## src/rtl/usb_data_buffer.sv

```systemverilog
// Shared byte FIFO between the USB receiver/transmitter and the AHB-lite slave.
// One storage array, one pair of wrapping pointers, registered read ports and sticky error flags.
module usb_data_buffer #(
  parameter int DEPTH = 64,
  parameter int OCC_W = 7
) (
  input  logic             clk,
  input  logic             rst,
  input  logic             flush,
  input  logic             clear,
  input  logic             store_rx_packet_data,
  input  logic [7:0]       rx_packet_data,
  input  logic             store_tx_data,
  input  logic [7:0]       tx_data,
  input  logic             get_rx_data,
  output logic [7:0]       rx_data,
  input  logic             get_tx_packet_data,
  output logic [7:0]       tx_packet_data,
  output logic [OCC_W-1:0] buffer_occupancy,
  output logic             overflow_err,
  output logic             underflow_err
);

  localparam int AW = (DEPTH > 1) ? $clog2(DEPTH) : 1;
  localparam int PW = AW + 1;
  localparam logic [PW-1:0] FULL_CNT = PW'(DEPTH);
  localparam logic [PW-1:0] PTR_ONE  = PW'(1);

  logic [7:0]       mem_q [DEPTH];

  logic [PW-1:0]    wptr_q, wptr_d;
  logic [PW-1:0]    rptr_q, rptr_d;
  logic [OCC_W-1:0] occ_q, occ_d;
  logic [7:0]       rx_data_q, rx_data_d;
  logic [7:0]       tx_pkt_q, tx_pkt_d;
  logic             ovf_q, ovf_d;
  logic             unf_q, unf_d;

  logic [PW-1:0]    count_s;
  logic             empty_s, full_s, empty_req_s;
  logic             wr_s, rd_s, rd_ok_s, wr_ok_s, wr_collide_s, mem_we_s;
  logic [7:0]       wr_byte_s, head_s;

  // Request decode and acceptance; a read on a full buffer frees the slot a same-cycle write uses.
  always_comb begin
    count_s      = wptr_q - rptr_q;
    empty_s      = (count_s == {PW{1'b0}});
    full_s       = (count_s == FULL_CNT);
    empty_req_s  = flush | clear;
    wr_s         = store_rx_packet_data | store_tx_data;
    rd_s         = get_rx_data | get_tx_packet_data;
    wr_collide_s = store_rx_packet_data & store_tx_data;
    rd_ok_s      = rd_s & ~empty_s;
    wr_ok_s      = wr_s & (~full_s | rd_ok_s);
    mem_we_s     = wr_ok_s & ~empty_req_s;
    head_s       = mem_q[rptr_q[AW-1:0]];
    if (store_rx_packet_data) begin
      wr_byte_s = rx_packet_data;
    end else begin
      wr_byte_s = tx_data;
    end
  end

  // Next-state for pointers, occupancy, read ports and sticky errors.
  always_comb begin
    wptr_d    = wptr_q;
    rptr_d    = rptr_q;
    rx_data_d = rx_data_q;
    tx_pkt_d  = tx_pkt_q;
    ovf_d     = ovf_q;
    unf_d     = unf_q;
    if (empty_req_s) begin
      wptr_d    = {PW{1'b0}};
      rptr_d    = {PW{1'b0}};
      rx_data_d = 8'h00;
      tx_pkt_d  = 8'h00;
      ovf_d     = 1'b0;
      unf_d     = 1'b0;
    end else begin
      if (wr_ok_s) begin
        wptr_d = wptr_q + PTR_ONE;
      end else begin
        wptr_d = wptr_q;
      end
      if (rd_ok_s) begin
        rptr_d = rptr_q + PTR_ONE;
        if (get_rx_data) begin
          rx_data_d = head_s;
        end else begin
          rx_data_d = rx_data_q;
        end
        if (get_tx_packet_data) begin
          tx_pkt_d = head_s;
        end else begin
          tx_pkt_d = tx_pkt_q;
        end
      end else begin
        rptr_d = rptr_q;
      end
      ovf_d = ovf_q | wr_collide_s | (wr_s & ~wr_ok_s);
      unf_d = unf_q | (rd_s & empty_s);
    end
    occ_d = OCC_W'(wptr_d - rptr_d);
  end

  // State registers; storage array is deliberately left out of reset.
  always_ff @(posedge clk or posedge rst) begin
    if (rst) begin
      wptr_q    <= {PW{1'b0}};
      rptr_q    <= {PW{1'b0}};
      occ_q     <= {OCC_W{1'b0}};
      rx_data_q <= 8'h00;
      tx_pkt_q  <= 8'h00;
      ovf_q     <= 1'b0;
      unf_q     <= 1'b0;
    end else begin
      wptr_q    <= wptr_d;
      rptr_q    <= rptr_d;
      occ_q     <= occ_d;
      rx_data_q <= rx_data_d;
      tx_pkt_q  <= tx_pkt_d;
      ovf_q     <= ovf_d;
      unf_q     <= unf_d;
    end
  end

  // Byte storage write port.
  always_ff @(posedge clk) begin
    if (mem_we_s) begin
      mem_q[wptr_q[AW-1:0]] <= wr_byte_s;
    end
  end

  assign rx_data          = rx_data_q;
  assign tx_packet_data   = tx_pkt_q;
  assign buffer_occupancy = occ_q;
  assign overflow_err     = ovf_q;
  assign underflow_err    = unf_q;

endmodule

```

## config.mk

```make
export PLATFORM = asap7
export DESIGN_NAME = usb_data_buffer
export DESIGN_NICKNAME = d
export VERILOG_FILES = /design/src/rtl/usb_data_buffer.sv
export SDC_FILE = /design/constraint.sdc
export NUM_CORES = 1
export LEC_CHECK = 0
export ABC_AREA = 1
export BUFFER_PORTS_ARGS = -buffer_cell BUFx2_ASAP7_75t_R
export CAP_MARGIN = 10
export CORE_MARGIN = 1
export CORE_UTILIZATION = 40
export CORNER = BC
export DETAILED_ROUTE_END_ITERATION = 8
export PLACE_DENSITY = 0.59
export SYNTH_ARGS = -nofsm -noshare
export SYNTH_HDL_FRONTEND = slang
export SYNTH_SLANG_ARGS = --single-unit
```

## constraint.sdc

```tcl
# times in ps, capacitances in fF
create_clock -name clk -period 805 [get_ports clk]
set_input_delay 40.25 -clock clk [delete_from_list [all_inputs] [get_ports clk]]
set_output_delay 40.25 -clock clk [all_outputs]
set_load 5 [all_outputs]
```

==> impl_metrics.tcl, run 1 <==
set metrics [dict create \
    antenna_cells 0 \
    grt_pass1_vias 23074 \
    floorplan.initialDensity_pct 40.3 \
    hold_buffers 7 \
    rsz0062_at_grt "no" \
    nets 2981 \
    routedWlPerCell_um 2.98 \
    synth_cells 3054 \
    crit_path_end_kind "flop" \
    critPathMaxStageDelay_ps 109 \
    slew-limit-headroom_pct 18.4 \
    power_switching_w 0.000516 \
    h-tree-depth 1 \
    grt_max_degree 102 \
    cts_setup_buffers 0 \
    syn2layout_area_growth_pct 1.97 \
    crit_family "buffers and inverters" \
    globalplace.congestion 0.571 \
    drt-pass1-iter-count 4 \
    syn_area_um2 391 \
    cap_violations 0 \
    cts_sinks 551 \
    worst-path-buf-inv 3 \
    fillers 4598 \
    die_w_um 33.2 \
    pwr-share-comb_pct 9.5 \
    seq_area_frac_synth_pct 42.0 \
    wl_m2_um 3940 \
    dr.first_iter.drc_count 618 \
    pwr-share-seq_pct 51.9 \
    crit_chain "INVx3 -> NOR2x2 -> INVx1 -> BUFx3 -> OA21x2 -> OA21x2 -> AO21x1 -> AOI21x1 -> NOR2x1 -> AOI211x1 -> OAI21x1 -> OAI21x1" \
    status "finished, final reports clean" \
    holdWs_ps 10.1 \
    worstMarginPinSlew_ps 261 \
    ys_types 44 \
    final_area_um2 398 \
    max_freq_ghz 1.99 \
    core-area_um2 969 \
    swShare_pct 25.7 \
    cts_root_buf "BUFx8" \
    clk_pin_slew_ps 15 \
    avgSynthCellArea_um2 0.128 \
    die_y_um 33.2 \
    dr_wl_m3_um 4570 \
    critPathLaunchType "flop" \
    pin_count 49 \
    dieArea_um2 1110 \
    cts_resized 0 \
    path_max_fanout 59 \
    place_area_um2 385 \
    drive_above_1_share_pct 20.3 \
    p_total_w 0.00201 \
    grt_pass1_wl_um 14100 \
    regArea_um2 164 \
    worstSetupPathType "flop to flop" \
    final.setup.tns_ps 0 \
    final.setup_skew_ps 10.3 \
    drc_errors 0 \
    fin_crit_ps 504 \
    clkLatencyLatePin_ps 83 \
    required_ps 874 \
    setup_viol 0 \
    cts_buffers 29 \
    period_share_pct 62.6 \
    power_density_nw_per_um2 5060 \
    finalWirelength_um 9730 \
    hpwl_um 5970 \
    port_buffers 48 \
    peakVddDrop_v 0.00212 \
    wl_m4_um 1080 \
    slowest_stage "NOR2x2" \
    drv_slew 0 \
    dr_total_vias 26747 \
    intPower_w 0.00150 \
    critical_path_arrival_ps 573 \
    viasPerCell 8.19 \
    power_frac_clock_pct 38.6 \
    ys_ff_latch 551 \
    cts_buffer_depth 3 \
    multiInputGateArea_um2 190 \
    tritoncts "built" \
    hp-class "primary input to async pin" \
    ant_nets 0 \
    rows 115 \
    globalRouteTotalUtil_pct 10.2 \
    synth_warnings 1 \
    hold_viol_final 0 \
    power.leakage_nw 268 \
    gr-total-overflow 0 \
]
[path summary, 6_finish.rpt]
kind | cells after the start | end | from | slack (ps)
max | 12 | tx_packet_data[5] | rptr_q[0] | 301
min | 5 | buffer_occupancy[2] | rst | 10
max reg2reg | 12 | tx_packet_data[5] | rptr_q[0] | 301
min reg2reg | 2 | mem_q[37][4] | mem_q[37][4] | 44
max in group asynchronous | 5 | rx_data[2] | rst | 758
min in group clk | 6 | rx_data[4] | get_rx_data | 15
[Yosys cell counts (all sizes together)]
cell       number  share of area (%)
OA21          334                8.7
OAI22           6               0.22
MAJ             1              0.034
AND4            4               0.11
AOI221          7               0.37
AOI21          58                1.7
AO22            3               0.10
AOI211          1              0.045
AO21          531                 12
NAND2         292                6.9
AND3           41               0.98
OA22            1              0.037
XOR2           18               0.75
DFFASRHQN      39                3.8
TIEHI           1              0.011
AO221          84                3.1
XNOR2          10               0.42
AND2           12               0.27
NAND3           5               0.21
OAI21          74                2.2
OA211          40                1.2
DFFHQN        512                 38
NOR3            5               0.21
FA              1              0.052
BUF           251                5.6
NOR2          400                9.0
INV           323                3.7
[kinds of logic (layout without fill, tap and decap cells)]
group,count (synthesis),count (layout),share of synthesized area (%)
other,1,39,0.0112
adders and majority gates,2,2,0.0859
and+or+nand+nor,759,759,17.8
DFF,551,551,42.0
xor gates and xnor gates,28,28,1.17
buffers and inverters,574,461,9.28
AOI/OAI and AO/OA,1139,1139,29.7
[power groups by stage]
stage | combinational, W | clock [W] | sequential, W
floorplan | 0.000157 | 0 | 0.00108
global placement | 0.000188 | 0 | 0.00108
detailed placement | 0.000190 | 0 | 0.00108
CTS | 0.000191 | 0.000781 | 0.00105
global route | 0.000199 | 0.000810 | 0.00104
finish | 0.000191 | 0.000778 | 0.00104
[per-stage QoR]
stage | util [%] | instances | setup slack [ps]
after floorplan | - | 3092 | 467
after global placement | 39.7 | 3204 | 320
after detailed placement | 39.8 | 3206 | 322
after CTS | 41.1 | 3267 | 307
after global routing | 41.1 | 3267 | 284
final | 41.1 | 3267 | 301
[cell type report]
class	count	area share [%]
Clock buffer	40	2.72
Clock inverter	14	0.359
Inverter	323	3.64
Multi-Input combinational cell	1928	47.8
Sequential cell	551	41.2
Tap cell	288	2.11
Tie cell	39	0.428
Timing Repair Buffer	84	1.76
[cells in the final DEF (no fill, tap or decap), drive strengths merged, types with 3 or more instances in the layout]
cell type	n
AO21	531
OAI22	6
XOR2	18
NAND2	292
BUF	124
OA211	40
TIEHI	39
INV	336
AOI21	58
NOR3	5
AND2	12
AO22	3
XNOR2	10
OA21	334
AND4	4
AOI221	7
AO221	84
OAI21	74
AND3	41
NAND3	5
DFFASRHQN	39
NOR2	400
DFFHQN	512
[per-layer routing]
metal  up-vias  GRT usage (%)
M7           -              0
M6           0              0
M5           2           1.19
M4         111           2.42
M3        1700           20.3
M2       15143           26.0
M1        9791              -
[worst register-to-register path: stages (launching register included)]
cell and delay (ps):
DFFASRHQNx1 59, INVx3 65, NOR2x2 113, INVx1 54, BUFx3 52, OA21x2 47, OA21x2 16, AO21x1 16
AOI21x1 9, NOR2x1 15, AOI211x1 20, OAI21x1 20, OAI21x1 9
[sequential cells by signal, summed over array words and instances (netlist names)]
register and flops:
buffer_occupancy 7, mem_q 512, overflow_err 1, rptr_q 7, rx_data 8, tx_packet_data 8, underflow_err 1, wptr_q 7
Power figures use the tool's default switching activity.
==> run 2, diff against run 1 <==
Settings changed: PLACE_DENSITY 0.59 to 0.61.
Clock period 805 ps to 443 ps, I/O delays scaled along.
==> run 2 against run 1 <==
- die area unchanged
- combinational power increased by 84%
- final area increased by 0.69%
- largest cell class unchanged
- hold slack got worse by 3.1 ps
- power increased by 83%
- sequential cell count unchanged
==> impl_metrics.tcl, run 2 (synthesis results as in run 1) <==
set metrics [dict create \
    port_buffers 48 \
    grt_pass1_vias 23208 \
    fillers 4564 \
    rows 115 \
    power.leakage_nw 271 \
    period_share_pct 95.3 \
    required_ps 511 \
    routedWlPerCell_um 2.91 \
    core-area_um2 969 \
    clk_pin_slew_ps 19 \
    ant_nets 0 \
    holdWs_ps 7.03 \
    floorplan.initialDensity_pct 40.3 \
    slew-limit-headroom_pct 35.6 \
    power_density_nw_per_um2 9180 \
    worst-path-buf-inv 0 \
    fin_crit_ps 422 \
    syn2layout_area_growth_pct 2.67 \
    dieArea_um2 1110 \
    final_cell_mix "AO21x1 (525), DFFHQNx1 (512), NOR2x1 (392)" \
    die_y_um 33.2 \
    critical_path_arrival_ps 490 \
    setup_viol 0 \
    largest_register_ff_count 512 \
    hp-class "primary input to flop" \
    drt-pass1-iter-count 4 \
    slowest_stage "DFFASRHQNx1" \
    globalplace.congestion 0.594 \
    antenna_cells 0 \
    cts_sinks 551 \
    crit_path_end_kind "flop" \
    cts_buffer_depth 3 \
    gr-total-overflow 0 \
    max_freq_ghz 2.37 \
    cap_violations 0 \
    cts_resized 0 \
    h-tree-depth 1 \
    final.setup_skew_ps 9.69 \
    path_max_fanout 16 \
    grt_pass1_wl_um 14000 \
    critPathMaxStageDelay_ps 88 \
    pin_count 49 \
    rsz0062_at_grt "no" \
    finalWirelength_um 9580 \
    nets 3002 \
    crit_chain "XNOR2x2 -> NAND2x2 -> OAI21x1 -> NOR3x1 -> OAI21x1 -> NAND2x2 -> NOR2x2 -> AND4x1 -> NAND2x1 -> NAND2x1 -> OA21x2" \
    peakVddDrop_v 0.00400 \
    viasPerCell 8.14 \
    die_w_um 33.2 \
    hpwl_um 6020 \
    globalRouteTotalUtil_pct 10.1 \
    drive_above_1_share_pct 20.8 \
    tritoncts "built" \
    worstMarginPinSlew_ps 206 \
    cts_buffers 29 \
    crit_family "simple AND/OR/NAND/NOR gates" \
    drc_errors 0 \
    dr_total_vias 26753 \
    dr.first_iter.drc_count 501 \
    layout_commonest_cell "AO21x1" \
    status "finished, final reports clean" \
    clkLatencyLatePin_ps 78 \
    drv_slew 0 \
    grt_max_degree 94 \
    cts_root_buf "BUFx8" \
    cts_setup_buffers 0 \
    critPathLaunchType "flop" \
    final.setup.tns_ps 0 \
    hold_viol_final 0 \
    worstSetupPathType "flop to flop" \
]
==> run 2: changes by cell type in the layout (fill, tap and decap cells not counted) <==
cell / delta
BUFx3: +11
INVx3: -6
BUFx2: +5
BUFx6f: +4
BUFx8: +3
INVx5: -3
BUFx12: +2
INVx4: +2
CKINVDCx6p67: +1
CKINVDCx8: -1
CKINVDCx9p33: +1
INVx6: +1
INVx8: -1
==> run 2: worst paths after layout <==
path | from | endpoint | slack [ps] | depth (start not counted)
hold reg to reg | mem_q[37][2] | mem_q[37][2] | 44 | 2
max in group asynchronous | rst | rptr_q[6] | 357 | 10
hold / removal | get_tx_packet_data | tx_packet_data[5] | 7 | 6
setup reg to reg | rptr_q[5] | mem_q[25][7] | 21 | 11
setup / recovery | rptr_q[5] | mem_q[25][7] | 21 | 11
min in group asynchronous | rst | buffer_occupancy[4] | 15 | 8
==> run 2: report_power, final <==
part / internal (W) / switching (W) / total (W)
sequential: 0.00187 / 0.0000227 / 0.00190
combinational: 0.000133 / 0.000219 / 0.000352
clock: 0.000749 / 0.000683 / 0.00143
==> run 2: per-stage QoR <==
| step | instances | area, µm² | utilization [%] | power, W | setup WS [ps] |
|---|---|---|---|---|---|
| 3_5_place_dp | 3219 | 387 | 39.9 | 0.00231 | 28.3 |
| 4_1_cts | 3276 | 400 | 41.2 | 0.00369 | 32.3 |
| 6_report | 3286 | 401 | 41.4 | 0.00368 | 21.0 |
| 3_3_place_gp | 3218 | 386 | 39.9 | 0.00230 | 37.3 |
| 2_1_floorplan | 3092 | 392 | - | 0.00225 | 105 |
| 5_1_grt | 3286 | 401 | 41.4 | 0.00375 | 12.8 |
==> run 2: timing repair <==
item,in CTS,in global routing
hold buffers,5,7
hold endpoints to repair,20,47
endpoints found under the setup margin,0,0
==> run 2: cell type report <==
| class | instances | area, µm² | area share (%) |
|---|---|---|---|
| multi-input cells | 1928 | 190 | 47.5 |
| flip-flops and latches | 551 | 164 | 40.9 |
| inverters | 323 | 14.5 | 3.61 |
| clock buffers | 44 | 11.6 | 2.89 |
| repair buffers | 105 | 9.16 | 2.28 |
| well taps | 288 | 8.40 | 2.09 |
| tie cells | 39 | 1.71 | 0.425 |
| clock inverters | 8 | 1.27 | 0.316 |
==> run 2: tightest hold or removal path, stage by stage <==
cell     delay, ps
BUFx2           11
BUFx2           12
BUFx2           14
AOI21x1         12
BUFx12f         17
OAI21x1          7
==> run 2: metal layers <==
| metal | global-route usage (%) | wire (µm) |
|---|---|---|
| M2 | 25.0 | 3850 |
| M3 | 21.0 | 4690 |
| M4 | 1.69 | 889 |
| M5 | 1.18 | 140 |
| M6 | 0 | 0 |
| M7 | 0 | 0 |
==> run 3, diff against run 2 <==
Settings changed: CAP_MARGIN 10 to 5, RECOVER_POWER from default to 50.
Clock period 443 ps to 370 ps, I/O delays scaled along.
==> run 3 against run 2 <==
- sequential cell count did not move
- via count rose by 0.49%
- count of clock-buffer cells in the layout rose by 5
- non-clock buffer count rose by 60
- sequential share of layout area fell by 0.57 points
- fmax rose by 16%
- power rose by 22%
- clock power rose by 25%
- largest cell class unchanged
- largest power group unchanged
==> impl_metrics.tcl, run 3 (synthesis results as in run 1) <==
set metrics [dict create \
    status "finished, final reports clean" \
    port_buffers 48 \
    final.setup_skew_ps 10.6 \
    cap_violations 0 \
    antenna_cells 0 \
    drt-pass1-iter-count 4 \
    critPathMaxStageDelay_ps 62 \
    cts_buffers 29 \
    drv_slew 0 \
    grt_max_degree 85 \
    critical_path_arrival_ps 431 \
    pin_count 49 \
    final.setup.tns_ps 0 \
    worstMarginPinSlew_ps 272 \
    cp_common_cell "OAI21x1" \
    regArea_um2 164 \
    cts_sinks 551 \
    ant_nets 0 \
    hp-class "primary input to flop" \
    hold_viol_final 0 \
    top_usage_layer "M2" \
    clk_pin_slew_ps 20 \
    syn2layout_area_growth_pct 4.13 \
    intPower_w 0.00340 \
    power_density_nw_per_um2 11100 \
    power_switching_w 0.00110 \
    pwr-share-comb_pct 9.6 \
    clkLatencyLatePin_ps 79 \
    dr_total_vias 26885 \
    viasPerCell 8.03 \
    rows 115 \
    swShare_pct 24.4 \
    p_total_w 0.00450 \
    finalWirelength_um 9690 \
    setup_viol 0 \
    multiInputGateArea_um2 190 \
    drc_errors 0 \
    die_y_um 33.2 \
    path_max_fanout 16 \
    grtUsagem3_pct 21.3 \
    grt_pass1_vias 23384 \
    final_area_um2 407 \
    h-tree-depth 1 \
    power.leakage_nw 279 \
    critPathLaunchType "flop" \
    holdWs_ps 4.03 \
    fin_crit_ps 365 \
    period_share_pct 98.5 \
    core-area_um2 969 \
    globalplace.congestion 0.597 \
    critPathLaunch "wptr_q[2]" \
    slowest_stage "DFFASRHQNx1" \
    worstSetupPathType "flop to flop" \
    fillers 4571 \
    m2_usage_pct 25.5 \
    final_cell_mix "AO21x1 (525), DFFHQNx1 (512), NOR2x1 (392)" \
    nets 3062 \
    largest_register_ff_count 512 \
    grt_pass1_wl_um 14100 \
    layout_commonest_cell "AO21x1" \
    pwr-share-seq_pct 50.5 \
    timing.rr.start "wptr_q[2]" \
    required_ps 436 \
    rsz0062_at_grt "yes" \
    cts_root_buf "BUFx8" \
    routedWlPerCell_um 2.90 \
    place_area_um2 392 \
    globalRouteTotalUtil_pct 10.2 \
    power_frac_clock_pct 39.9 \
    peakVddDrop_v 0.00496 \
    dieArea_um2 1110 \
    crit_chain "BUFx3 -> NOR2x1 -> OAI21x1 -> OAI21x1 -> NOR3x1 -> OAI21x1 -> NAND2x2 -> NOR2x2 -> AND4x1 -> NAND2x1 -> NAND2x1 -> OA21x2" \
    die_w_um 33.2 \
    hpwl_um 6280 \
    cts_buffer_depth 3 \
    drive_above_1_share_pct 22.4 \
    gr-total-overflow 0 \
    tritoncts "built" \
    floorplan.initialDensity_pct 40.3 \
    final_core_util_pct 42.0 \
    crit_path_end_kind "flop" \
    min_from "rx_packet_data[6]" \
    slew-limit-headroom_pct 15.0 \
    dr.first_iter.drc_count 572 \
    gr-usage-m4_pct 1.54 \
    max_freq_ghz 2.74 \
]
run 3: cell count changes in the layout (fill, tap and decap cells not counted), sizes merged:
cell / delta
BUF: +65
INV: -3
CKINVDC: -1
run 3: stage by stage:
stage,worst slack (ps),std cells
final,5.37,3347
after global routing,-4.20,3347
after CTS,1.25,3342
after detailed placement,-6.63,3271
after global placement,-4.51,3270
after floorplan,31.9,3092
run 3: critical path, delay by kind of cell, from the launching register on:
kind	cells	cell delay [ps]
AND/OR/NAND/NOR	7	180
AO/OA/AOI/OAI	4	69
buffers and inverters	1	27
flip-flops	1	62
run 3: layer usage:
layer / routed length, µm / up-vias
M4: 939 / 99
M6: 0 / 0
M3: 4750 / 1630
M7: 0 / -
M5: 134 / 0
M2: 3870 / 15200
M1: - / 9956
run 3: area by class of cell:
class,count,share of cell area (%)
repair buffers,165,3.52
multi-input cells,1928,46.8
clock buffers,49,3.17
clock inverters,4,0.140
tie cells,39,0.419
inverters,323,3.56
flip-flops and latches,551,40.3
well taps,288,2.06
run 3: path summary, 6_finish.rpt:
path / endpoint / slack (ps) / cells after the start
setup / recovery: mem_q[25][2] / 5 / 12
hold / removal: mem_q[24][6] / 4 / 5
setup reg to reg: mem_q[25][2] / 5 / 12
hold reg to reg: mem_q[37][2] / 45 / 2
max in group asynchronous: rx_data[4] / 301 / 3
min in group asynchronous: buffer_occupancy[6] / 13 / 3
run 3: repair_timing:
| action | CTS | global route |
|---|---|---|
| setup buffers | 1 | 5 |
| hold buffers | 17 | 0 |
| setup endpoints to repair | 20 | 87 |
| endpoints found under the hold margin | 36 | 0 |
| pin swaps | 0 | 8 |
| resized for setup | 0 | 3 |
run 3: power by group through the flow:
stage	Clock, W	Combinational [W]	Sequential [W]
global placement	0	0.000420	0.00235
CTS	0.00180	0.000429	0.00228
finish	0.00179	0.000430	0.00227
detailed placement	0	0.000422	0.00235
floorplan	0	0.000341	0.00235
global route	0.00187	0.000444	0.00227
